File: config.mk
export PLATFORM = ihp-sg13g2
export DESIGN_NAME = seq_multiplier
export DESIGN_NICKNAME = d
export VERILOG_FILES = /design/src/rtl/seq_multiplier.sv
export SDC_FILE = /design/constraint.sdc
export NUM_CORES = 1
export LEC_CHECK = 0
export ABC_CLOCK_PERIOD_IN_PS = 1850
export BUFFER_PORTS_ARGS = -buffer_cell sg13g2_buf_2
export CAP_MARGIN = 15
export CORE_MARGIN = 22
export CORE_UTILIZATION = 45
export DETAILED_ROUTE_END_ITERATION = 10
export HOLD_SLACK_MARGIN = 0.05
export PLACE_DENSITY = 0.71
export SLEW_MARGIN = 15
export SYNTH_ARGS = -nofsm -noshare
export SYNTH_HDL_FRONTEND = slang
export SYNTH_SLANG_ARGS = --single-unit
File: constraint.sdc
create_clock -name clk -period 1.85 [get_ports clk]
set_input_delay 0 -clock clk [delete_from_list [all_inputs] [get_ports clk]]
set_output_delay 0 -clock clk [all_outputs]
set_load 0.005 [all_outputs]
File: src/rtl/seq_multiplier.sv
// Sequential shift-and-add unsigned multiplier: one partial product per BUSY cycle,
// WIDTH BUSY cycles per operation, result presented with a one-cycle o_valid pulse.
module seq_multiplier #(
    parameter int WIDTH = 4
) (
    input  logic                 clk,
    input  logic                 rst,
    input  logic [WIDTH-1:0]     A,
    input  logic [WIDTH-1:0]     B,
    input  logic                 i_valid,
    output logic                 ready,
    output logic [2*WIDTH-1:0]   P,
    output logic                 o_valid,
    output logic [1:0]           fsm_state
);

    // Handshake: a request transfers on a rising edge where i_valid and ready are
    // both 1; i_valid while ready is 0 is dropped, never queued. o_valid is a
    // one-cycle pulse with no backpressure.

    localparam int CW = (WIDTH < 1) ? 1 : $clog2(WIDTH + 1);
    localparam logic [CW-1:0] LAST = CW'(WIDTH - 1);

    typedef enum logic [1:0] {
        IDLE = 2'd0,
        BUSY = 2'd1,
        DONE = 2'd2
    } state_t;

    state_t               state;
    logic [WIDTH-1:0]     mcand;
    logic [WIDTH-1:0]     mplier;
    logic [2*WIDTH-1:0]   acc;
    logic [CW-1:0]        count;
    logic [2*WIDTH-1:0]   addend;
    logic [2*WIDTH-1:0]   next_acc;

    always_comb begin
        addend = '0;
        if (mplier[0]) begin
            addend = {{WIDTH{1'b0}}, mcand} << count;
        end
        next_acc = acc + addend;
    end

    assign fsm_state = state;

    always_ff @(posedge clk) begin
        if (rst) begin
            state   <= IDLE;
            ready   <= 1'b1;
            o_valid <= 1'b0;
            P       <= '0;
            acc     <= '0;
            mcand   <= '0;
            mplier  <= '0;
            count   <= '0;
        end else begin
            case (state)
                IDLE: begin
                    if (i_valid && ready) begin
                        mcand  <= A;
                        mplier <= B;
                        acc    <= '0;
                        count  <= '0;
                        ready  <= 1'b0;
                        state  <= BUSY;
                    end
                end
                BUSY: begin
                    // Fixed WIDTH iterations even when mplier runs out of ones early.
                    acc    <= next_acc;
                    mplier <= mplier >> 1;
                    count  <= count + CW'(1);
                    if (count == LAST) begin
                        P       <= next_acc;
                        o_valid <= 1'b1;
                        state   <= DONE;
                    end
                end
                DONE: begin
                    o_valid <= 1'b0;
                    ready   <= 1'b1;
                    state   <= IDLE;
                end
                default: begin
                    o_valid <= 1'b0;
                    ready   <= 1'b1;
                    state   <= IDLE;
                end
            endcase
        end
    end

endmodule

* After elaboration in Yosys (flattened, before gate mapping)
Index checks and enable logic that the tools add are counted.
** Cells by class
- Add/sub/neg operators :: 2
- Eq/ne operators :: 4
- Shift-type cells :: 1
- Mux-type cells :: 14
- Bitwise gates (word level) :: 2
- Reductions and logical operators :: 9
** Operators with widths (number)
- 8-bit 2-to-1 mux :: 2
- 8-bit one-hot mux with 2 select lines :: 1
- 2-bit AND reduction :: 6
- 8-bit adder :: 1
- 4-bit one-hot mux with 2 select lines :: 1
- 4-bit by 3-bit left shift with 8-bit output :: 1
- 3-bit one-hot mux with 2 select lines :: 1
- 2-bit 2-to-1 mux :: 2
- 4-bit 2-to-1 mux :: 1
- 2-bit != test, second input constant :: 2
- 1-bit one-hot mux with 2 select lines :: 2
- 2-bit one-hot mux with 2 select lines :: 1
- 3-bit by 1-bit adder with 3-bit output, second input constant :: 1
- 3-bit by 2-bit equality test with 1-bit output, second input constant :: 1
- 3-bit 2-to-1 mux :: 1
- 2-bit by 1-bit equality test with 1-bit output, second input constant :: 1
- 2-bit zero test :: 1
- 1-bit 2-to-1 mux :: 2
- 1-bit inverter :: 2
- 2-bit nonzero test :: 1
- 1-bit logical AND :: 1
** Word-level totals
- Register bits :: 31
- Bits of input ports :: 11
- Output and inout bits :: 12

* Longest topological paths before layout
Gate-level depths: netlist of run 1.
- Depth after elaboration :: 4
- Depth in mapped cells :: 11
- Mapped depth without buffers :: 9

* Worst setup path after synthesis of run 1
OpenSTA, ideal clock, no wires.
- Kind :: flip-flop to flip-flop
- Start :: reg count[1]
- End :: reg P[6]
- Library setup time :: 0.122 ns
- Data arrival time :: 1.359 ns
- Required time :: 1.728 ns
- Setup slack :: 0.369 ns
- Cell stages (with the launch flop) :: 11
- Buffers on the path :: 1
- Period minus slack after synthesis :: 1.481 ns
- Path through :: dfrbpq_1 > buf_8 > mux2_1 > a221oi_1 > or3_1 > o21ai_1 > a221oi_1 > nor2_1 > xnor2_1 > or4_1 > nand3_1
** On the way
- Word-level cells in the longest chain between the ends :: 3
- Elaborated cells on any way between the ends :: 5
- Classes of those cells :: add/sub (1); eq/ne (1); shift (1); mux (1); reduce/logical (1)
** Ends and longest elaborated chain
- start: declaration :: RTL line 34 : logic [CW-1:0] count;
- start signal: assignment :: RTL line 74 : count <= count + CW'(1);
- 4-bit by 3-bit left shift with 8-bit output :: RTL line 41 : addend = {{WIDTH{1'b0}}, mcand} << count;
- 8-bit 2-to-1 mux :: RTL line 40 : if (mplier[0]) begin
- 8-bit adder :: RTL line 43 : next_acc = acc + addend;
- end signal: assignment :: RTL line 76 : P <= next_acc;
- end: declaration :: RTL line 12 : output logic [2*WIDTH-1:0] P,
Parallel ways exist; a longest one is shown, timed or not.
A chain may end at the register's enable or synchronous reset.

* Worst setup path in the final report of run 1
- Start :: reg count[0]
- End :: reg P[6]
The elaborated chain is that of the path after synthesis.

==> results of run 1 <==
[final timing paths]
path / cells after the start / endpoint / start / slack [ns]
worst max-delay path: 9 / P[6] / count[0] / 0.12
worst min-delay path: 3 / ready / i_valid / 0.06
worst max register to register: 9 / P[6] / count[0] / 0.12
worst min register to register: 2 / o_valid / o_valid / 0.29
[flip-flops by register name, summed over array words and instances (netlist names)]
name / count
mcand: 4
ready: 1
fsm_state: 2
mplier: 4
o_valid: 1
acc: 8
count: 3
P: 8
[timing repair]
action                     4_1_cts  5_1_grt
setup buffers                    0        2
resized for setup                0        2
setup endpoints to repair        0        6
hold endpoints to repair        13        0
hold buffers                     9        0
[metrics by stage]
stage,area [µm²],worst slack (ns),hold WS (ns),std cells
after floorplan,3850,0.369,0.106,279
after global placement,4030,0.126,0.170,304
after detailed placement,4030,0.0741,0.175,304
after CTS,4310,0.0559,0.0509,323
after global routing,4330,0.00713,0.0508,325
final,4330,0.116,0.0575,325
[power breakdown]
| group | total (mW) | internal [mW] | switching, mW |
|---|---|---|---|
| registers | 0.939 | 0.926 | 0.0127 |
| clock network | 0.330 | 0.179 | 0.151 |
| logic | 0.123 | 0.0562 | 0.0671 |
[area by class of cell]
cell class                 count  area [µm²]  share of cell area
multi-input combinational    192        1900               0.438
sequential                    31        1520               0.351
timing repair buffer          51         499               0.115
inverter                      10        54.4              0.0126
tie                           31         225              0.0519
clock inverter                 1        5.44             0.00126
clock buffer                   9         131              0.0302
[kinds of logic after synthesis]
kind of cell           Yosys count  synth area share
buffers and inverters           25            0.0584
multiplexers                     5            0.0304
other                            1           0.00200
XOR/XNOR                        10            0.0399
AO/OA/AOI/OAI                   58             0.162
AND/OR/NAND/NOR                119             0.289
flip-flops                      31             0.418
[routing by layer]
metal | vias to the layer above | GRT usage
Metal1 | 1015 | -
Metal5 | - | 0
Metal4 | 2 | 0
Metal2 | 828 | 0.150
Metal3 | 32 | 0.0838
[cell usage after synthesis (all sizes together)]
cell and n:
a21o 7, a21oi 28, a221oi 4, a22oi 9, and2 6, and3 2, buf 15, dfrbpq 31
inv 10, mux2 4, mux4 1, nand2 24, nand2b 9, nand3 18, nand3b 3, nand4 5
nor2 23, nor2b 8, nor3 12, nor4 1, o21ai 10, or2 5, or3 1, or4 2
tiehi 1, xnor2 8, xor2 2
[worst max-delay path: stages, from the launching register on]
cell and delay, ns:
dfrbpq_1 0.28, mux4_1 0.30, and2_1 0.15, nor2_1 0.07, a21oi_1 0.05, a221oi_1 0.25
nor2_1 0.10, xnor2_1 0.16, or4_1 0.19, nand3_1 0.05
==> impl_metrics.yaml, run 1 <==
power_and_ir_drop:
  total_power_mw: 1.39
  leakagePower_nw: 232
  ir_worst_vdd_v: 0.00215
  power_per_cell_area_nw_per_um2: 321
logic_synthesis:
  netlist_area_um2: 3640
  yosys_warnings: 1
  synthTopCellsByArea: "dfrbpq_1, a21oi_1, nand2_1"
  syn-instance-count: 249
  synth_top_area_frac: 0.418
  syn_area_per_cell_um2: 14.6
  synth_seq_area_share: 0.418
  ys_seq_elements: 31
  post-synth-top-area-cell: "dfrbpq_1"
  ys_types: 33
sta:
  drv_fanout: 0
  finClkSkew_ns: 0.00566
  final.period_utilization: 0.937
  finalMaxSlewViolations: 0
  rsz0062_at_grt: "false"
  max_slew_margin: 0.859
  setup_viol: 0
  final.setup.tns_ns: 0
  fmax_mhz: 577
  worstMarginPinSlew_ns: 0.352
  finalCriticalPeriod_ns: 1.73
  hold_viol_final: 0
cts:
  clkTransAtPathRegs_ns: 0.04
  htree_levels: 3
  clockBufferDepth: 2
  cts_buffers: 9
  cts_sinks: 31
  cts-root-buf: "buf_4"
  worstSkewPairLatency_ns: 0.22
  cts_tree: "built"
drt:
  final_antenna_net_count: 0
  firstDrtPassIters: 4
  metal2_length_mm: 3.90
  vias_per_cell: 5.78
  totalWireLength_mm: 6.90
  first_iter_violations: 134
  drc_errors: 0
  highest_layer: "Metal5"
  dr_wl_metal4_um: 127
  wl_metal3_mm: 2.87
  wl_per_cell_um: 21.2
  via_count: 1877
floorplan:
  n_tap_cell: 0
  initial_utilization: 0.466
  core_region_area_um2: 7800
  die_x_um: 134
  dieArea_um2: 17900
  num_rows: 23
  die_h_um: 134
  ios: 23
grt:
  grtUsageTotal: 0.0563
  grt_pass1_wl_mm: 11.2
  grt_overflow: 0
  antenna_found_initial: 0
  grt_pass1_vias: 1882
  grt_max_degree: 9
critical_path:
  crit_path_end_kind: "flip-flop"
  crit_required_ns: 1.94
  cp_max_fo: 7
  crit_type: "reg2reg"
  arrival_ns: 1.83
  cp-start-kind: "flip-flop"
final_layout:
  fillers: 457
  area_delta_synth_final_pct: 19.1
  antenna_cells: 0
  finish.utilization: 0.555
  finalNetCount: 337
  layout_common_cells: "dfrbpq_1, tiehi, a21oi_1"
  layout-drive-gt1-share: 0.117
placed_design:
  place_hpwl_mm: 5.28
  io_buffers: 22
  routabilityCongestion: 0.481
worst_hold_path:
  min_path_type: "in2reg"
outcome:
  status: "complete, no violations"
job:
  maxCapViolations: 0
No activity file was read; power rests on OpenSTA's default activity.
==> run 2, diff against run 1 <==
--- a/config.mk
+++ b/config.mk
@@ -13,6 +13,7 @@
 export DETAILED_ROUTE_END_ITERATION = 10
 export HOLD_SLACK_MARGIN = 0.05
 export PLACE_DENSITY = 0.71
+export RECOVER_POWER = 25
 export SLEW_MARGIN = 15
 export SYNTH_ARGS = -nofsm -noshare
 export SYNTH_HDL_FRONTEND = slang
==> impl_metrics.yaml, run 2 (synthesis gave the netlist of run 1 again) <==
cts:
  clkTransAtPathRegs_ns: 0.04
  cts-root-buf: "buf_4"
  clockBufferDepth: 2
  cts_sinks: 31
  htree_levels: 3
  cts_buffers: 9
  cts_tree: "built"
  worstSkewPairLatency_ns: 0.22
critical_path:
  arrival_ns: 1.82
  crit_path_end_kind: "flip-flop"
  reg2reg_from: "count[0]"
  cp-start-kind: "flip-flop"
  r2r_slack_ns: 0.12
  reg2regPathDepth: 9
  crit_required_ns: 1.94
  reg2reg_to: "P[6]"
  cp_max_fo: 7
  crit_type: "reg2reg"
grt:
  grt_max_degree: 9
  grt_pass1_wl_mm: 11.2
  grt_overflow: 0
  grt_pass1_vias: 1882
  grtUsageTotal: 0.0563
  antenna_found_initial: 0
floorplan:
  initial_utilization: 0.466
  num_rows: 23
  die_x_um: 134
  dieArea_um2: 17900
  n_tap_cell: 0
  ios: 23
  die_h_um: 134
  core_region_area_um2: 7800
outcome:
  status: "complete, no violations"
final_layout:
  layout-drive-gt1-share: 0.0862
  instances_no_fill: 325
  antenna_cells: 0
  finalNetCount: 337
  reg_top3: "P x8, acc x8"
  area_delta_synth_final_pct: 18.6
  layout_common_cells: "dfrbpq_1, tiehi, a21oi_1"
  fillers: 461
placed_design:
  routabilityCongestion: 0.481
  io_buffers: 22
  place_inst: 304
  place_hpwl_mm: 5.28
sta:
  finalCriticalPeriod_ns: 1.73
  final.setup.tns_ns: 0
  rsz0062_at_grt: "false"
  hold_viol_final: 0
  fmax_mhz: 578
  finalMaxSlewViolations: 0
  setup_viol: 0
  final.period_utilization: 0.934
  max_slew_margin: 0.859
  worstMarginPinSlew_ns: 0.352
  finClkSkew_ns: 0.00417
  drv_fanout: 0
worst_hold_path:
  holdPathEnd: "ready"
  min_path_type: "in2reg"
  hp-start: "i_valid"
  holdPathStages: 3
drt:
  wl_per_cell_um: 21.2
  firstDrtPassIters: 4
  vias_per_cell: 5.78
  drc_errors: 0
  final_antenna_net_count: 0
  via_count: 1879
  first_iter_violations: 156
  totalWireLength_mm: 6.89
power_and_ir_drop:
  ir_worst_vdd_v: 0.00215
  leakagePower_nw: 232
  power_per_cell_area_nw_per_um2: 322
job:
  maxCapViolations: 0
run 2: area by class of cell:
cell class | count | area, µm² | area share
clock buffers | 9 | 131 | 0.0303
clock inverters | 1 | 5.44 | 0.00126
inverters | 10 | 54.4 | 0.0126
multi-input cells | 192 | 1900 | 0.440
flip-flops and latches | 31 | 1520 | 0.352
tie cells | 31 | 225 | 0.0522
repair buffers | 51 | 481 | 0.111
run 2: where the power goes:
group,internal [mW],switching [mW]
logic,0.0558,0.0671
registers,0.926,0.0125
clock network,0.179,0.149
total,1.16,0.229
run 2: how the worst max path moves through the flow:
| stage | start | to | slack, ns | cells past startpoint |
|---|---|---|---|---|
| finish | count[0] | P[6] | 0.12 | 9 |
| global route | count[0] | P[6] | 0.007 | 9 |
| CTS | count[0] | P[5] | 0.06 | 9 |
| detailed placement | count[0] | P[5] | 0.07 | 9 |
| global placement | count[1] | acc[5] | 0.13 | 10 |
| floorplan | count[1] | P[6] | 0.37 | 10 |
run 2: stage by stage:
stage | worst slack (ns) | utilization | hold WS, ns | power [mW] | instance area [µm²]
6_report | 0.121 | 0.553 | 0.0578 | 1.39 | 4310
5_1_grt | 0.00713 | 0.553 | 0.0508 | 1.44 | 4310
4_1_cts | 0.0559 | 0.552 | 0.0509 | 1.40 | 4310
3_5_place_dp | 0.0741 | 0.516 | 0.175 | 1.06 | 4030
3_3_place_gp | 0.126 | 0.516 | 0.170 | 1.05 | 4030
2_1_floorplan | 0.369 | - | 0.106 | 1.03 | 3850
run 2: routing by layer:
layer	vias up	routed length (µm)	GRT usage
Metal1	1015	-	-
Metal4	0	118	0
Metal5	-	0	0
Metal3	35	2880	0.0838
Metal2	829	3890	0.150
run 2: timing repair:
action,in CTS,in global routing
hold buffers,9,0
gates resized for setup,0,2
hold endpoints to repair,13,0
endpoints found under the setup margin,0,6
setup buffers,0,2
run 2: critical path, cell delays in order, from the launching register on:
cell,delay [ns]
dfrbpq_1,0.28
mux4_1,0.30
and2_1,0.15
nor2_1,0.07
a21oi_1,0.05
a221oi_1,0.25
nor2_1,0.10
xnor2_1,0.16
or4_1,0.19
nand3_1,0.05
==> run 3, diff against run 2 <==
--- a/config.mk
+++ b/config.mk
@@ -5,14 +5,16 @@
 export SDC_FILE = /design/constraint.sdc
 export NUM_CORES = 1
 export LEC_CHECK = 0
+export ABC_AREA = 1
 export ABC_CLOCK_PERIOD_IN_PS = 1850
 export BUFFER_PORTS_ARGS = -buffer_cell sg13g2_buf_2
 export CAP_MARGIN = 15
 export CORE_MARGIN = 22
 export CORE_UTILIZATION = 45
+export CTS_CLUSTER_SIZE = 6
 export DETAILED_ROUTE_END_ITERATION = 10
 export HOLD_SLACK_MARGIN = 0.05
-export PLACE_DENSITY = 0.71
+export PLACE_DENSITY = 0.72
 export RECOVER_POWER = 25
 export SLEW_MARGIN = 15
 export SYNTH_ARGS = -nofsm -noshare
==> impl_metrics.yaml, run 3 <==
cts:
  worstSkewPairLatency_ns: 0.22
  cts_tree: "built"
  post_cts_resize_count: 0
  cts_hold_buf: 8
  cts_setup_buffers: 0
  htree_levels: 3
  clockBufferDepth: 2
  cts_sinks: 31
  cts-root-buf: "buf_4"
  cts_buffers: 9
  clkTransAtPathRegs_ns: 0.04
logic_synthesis:
  netlist_area_um2: 3160
  synth_top_area_frac: 0.480
  ys_types: 23
  synthMuxAreaShare: 0
  yosys.area_share.xor_xnor: 0.0505
  synth_ff_type: "dfrbpq_1"
  syn-instance-count: 217
  synth-compound-area-share: 0.150
  syn_area_per_cell_um2: 14.6
  synthTopCellsByCount: "nand2_1, dfrbpq_1, a21oi_1"
  synthTopCellsByArea: "dfrbpq_1, nand2_1, a21oi_1"
  synth_seq_area_share: 0.480
  synth_comb_area_leader: "simple AND/OR/NAND/NOR gates"
  yosysMostFrequentCell: "nand2_1"
  ys_seq_elements: 31
  yosys_warnings: 1
  post-synth-top-area-cell: "dfrbpq_1"
  synth_simple_gate_area_share: 0.233
final_layout:
  seqCellArea_um2: 1520
  reg_top3: "P x8, acc x8"
  multi_input_area_um2: 1370
  fin_area_um2: 3810
  area_delta_synth_final_pct: 20.4
  antenna_cells: 0
  finalNetCount: 302
  final_common_cell: "nand2_1"
  fillers: 389
  layout-drive-gt1-share: 0.128
  layout_common_cells: "nand2_1, dfrbpq_1, tiehi"
critical_path:
  crit_type: "reg2reg"
  arrival_ns: 1.71
  crit_required_ns: 1.94
  cp-start-kind: "flip-flop"
  cp_max_fo: 7
  crit_path_end_kind: "flip-flop"
sta:
  finClkSkew_ns: 0.00452
  final.setup.tns_ns: 0
  drv_fanout: 0
  finalMaxSlewViolations: 0
  rsz0062_at_grt: "false"
  setup_viol: 0
  hold_viol_final: 0
  finalCriticalPeriod_ns: 1.61
  worstMarginPinSlew_ns: 0.325
  fmax_mhz: 619
  max_slew_margin: 0.870
  final.period_utilization: 0.873
floorplan:
  die_h_um: 128
  die_x_um: 128
  initial_utilization: 0.477
  n_tap_cell: 0
  ios: 23
  core_region_area_um2: 6630
  num_rows: 21
  dieArea_um2: 16300
placed_design:
  routabilityCongestion: 0.473
  place_hpwl_mm: 4.32
  placedInstanceArea_um2: 3560
  io_buffers: 22
grt:
  grt_max_degree: 9
  grt_pass1_vias: 1615
  antenna_found_initial: 0
  grtUsageTotal: 0.0510
  grt_pass1_wl_mm: 9.22
  grt_overflow: 0
drt:
  first_iter_violations: 77
  highest_layer: "Metal4"
  final_antenna_net_count: 0
  firstDrtPassIters: 4
  metal2_length_mm: 3.05
  wl_metal3_mm: 2.37
  vias_per_cell: 5.18
  via_count: 1502
  wl_per_cell_um: 19.0
  totalWireLength_mm: 5.50
  drc_errors: 0
  dr_wl_metal4_um: 72
power_and_ir_drop:
  power_per_cell_area_nw_per_um2: 369
  ir_worst_vdd_v: 0.00195
  leakagePower_nw: 188
worst_hold_path:
  min_path_type: "in2reg"
job:
  maxCapViolations: 0
outcome:
  status: "complete, no violations"
[run 3: cell types whose count changed in the layout (fill, tap and decap cells not counted), sizes merged, moves of 6 or more]
cell | before | now
a21o | 7 | 0
and2 | 6 | 0
buf | 51 | 41
inv | 11 | 29
nand2 | 24 | 51
nor2 | 23 | 11
nor3 | 12 | 1
o21ai | 10 | 18
xor2 | 2 | 8
[run 3: metal layers]
| metal | GRT usage | vias up |
|---|---|---|
| Metal3 | 0.0803 | 16 |
| Metal1 | - | 840 |
| Metal5 | 0 | - |
| Metal2 | 0.130 | 646 |
| Metal4 | 0 | 0 |
[run 3: cell type report]
class	instances	share of cell area
clock buffers	9	0.0343
clock inverters	1	0.00143
inverters	28	0.0448
multi-input cells	150	0.360
flip-flops and latches	31	0.399
tie cells	31	0.0591
repair buffers	40	0.102
[run 3: worst max-delay path: stages, from the launching register on]
cell and delay, ns:
dfrbpq_1 0.23, inv_2 0.09, nand3_1 0.16, nor3_2 0.16, a21oi_2 0.11, o21ai_1 0.14
nand2_1 0.09, nand2_2 0.05, nand2_2 0.05, nand2_2 0.05, nand2_2 0.05, nand2_2 0.04
nand2_2 0.05, nand3_1 0.06, nand3_1 0.09, a21oi_1 0.08
[run 3: where the power goes]
group / internal [mW] / switching (mW) / total (mW)
Clock: 0.179 / 0.155 / 0.334
Combinational: 0.0457 / 0.0724 / 0.118
Sequential: 0.936 / 0.0154 / 0.951
Total: 1.16 / 0.243 / 1.40
[run 3: kinds of logic after synthesis]
logic type                Yosys count
DFF                                31
and+or+nand+nor                    89
other                               1
AOI/OAI and AO/OA                  50
xor gates and xnor gates           11
buffers and inverters              35
[run 3: path summary, 6_finish.rpt]
path | from | to | cells past startpoint | slack [ns]
worst max-delay path | count[1] | acc[7] | 15 | 0.24
worst min-delay path | B[1] | mplier[1] | 4 | 0.08
worst max register to register | count[1] | acc[7] | 15 | 0.24
worst min register to register | acc[1] | acc[1] | 2 | 0.31
[run 3: through the flow]
| step | instances | power [mW] | hold WS (ns) | utilization | setup slack [ns] |
|---|---|---|---|---|---|
| finish | 290 | 1.40 | 0.0798 | 0.574 | 0.235 |
| global route | 290 | 1.45 | 0.0845 | 0.574 | 0.0595 |
| CTS | 290 | 1.41 | 0.0638 | 0.577 | 0.243 |
| detailed placement | 272 | 1.07 | 0.161 | 0.537 | 0.264 |
| global placement | 272 | 1.07 | 0.162 | 0.537 | 0.288 |
| floorplan | 247 | 1.04 | 0.0994 | - | 0.420 |
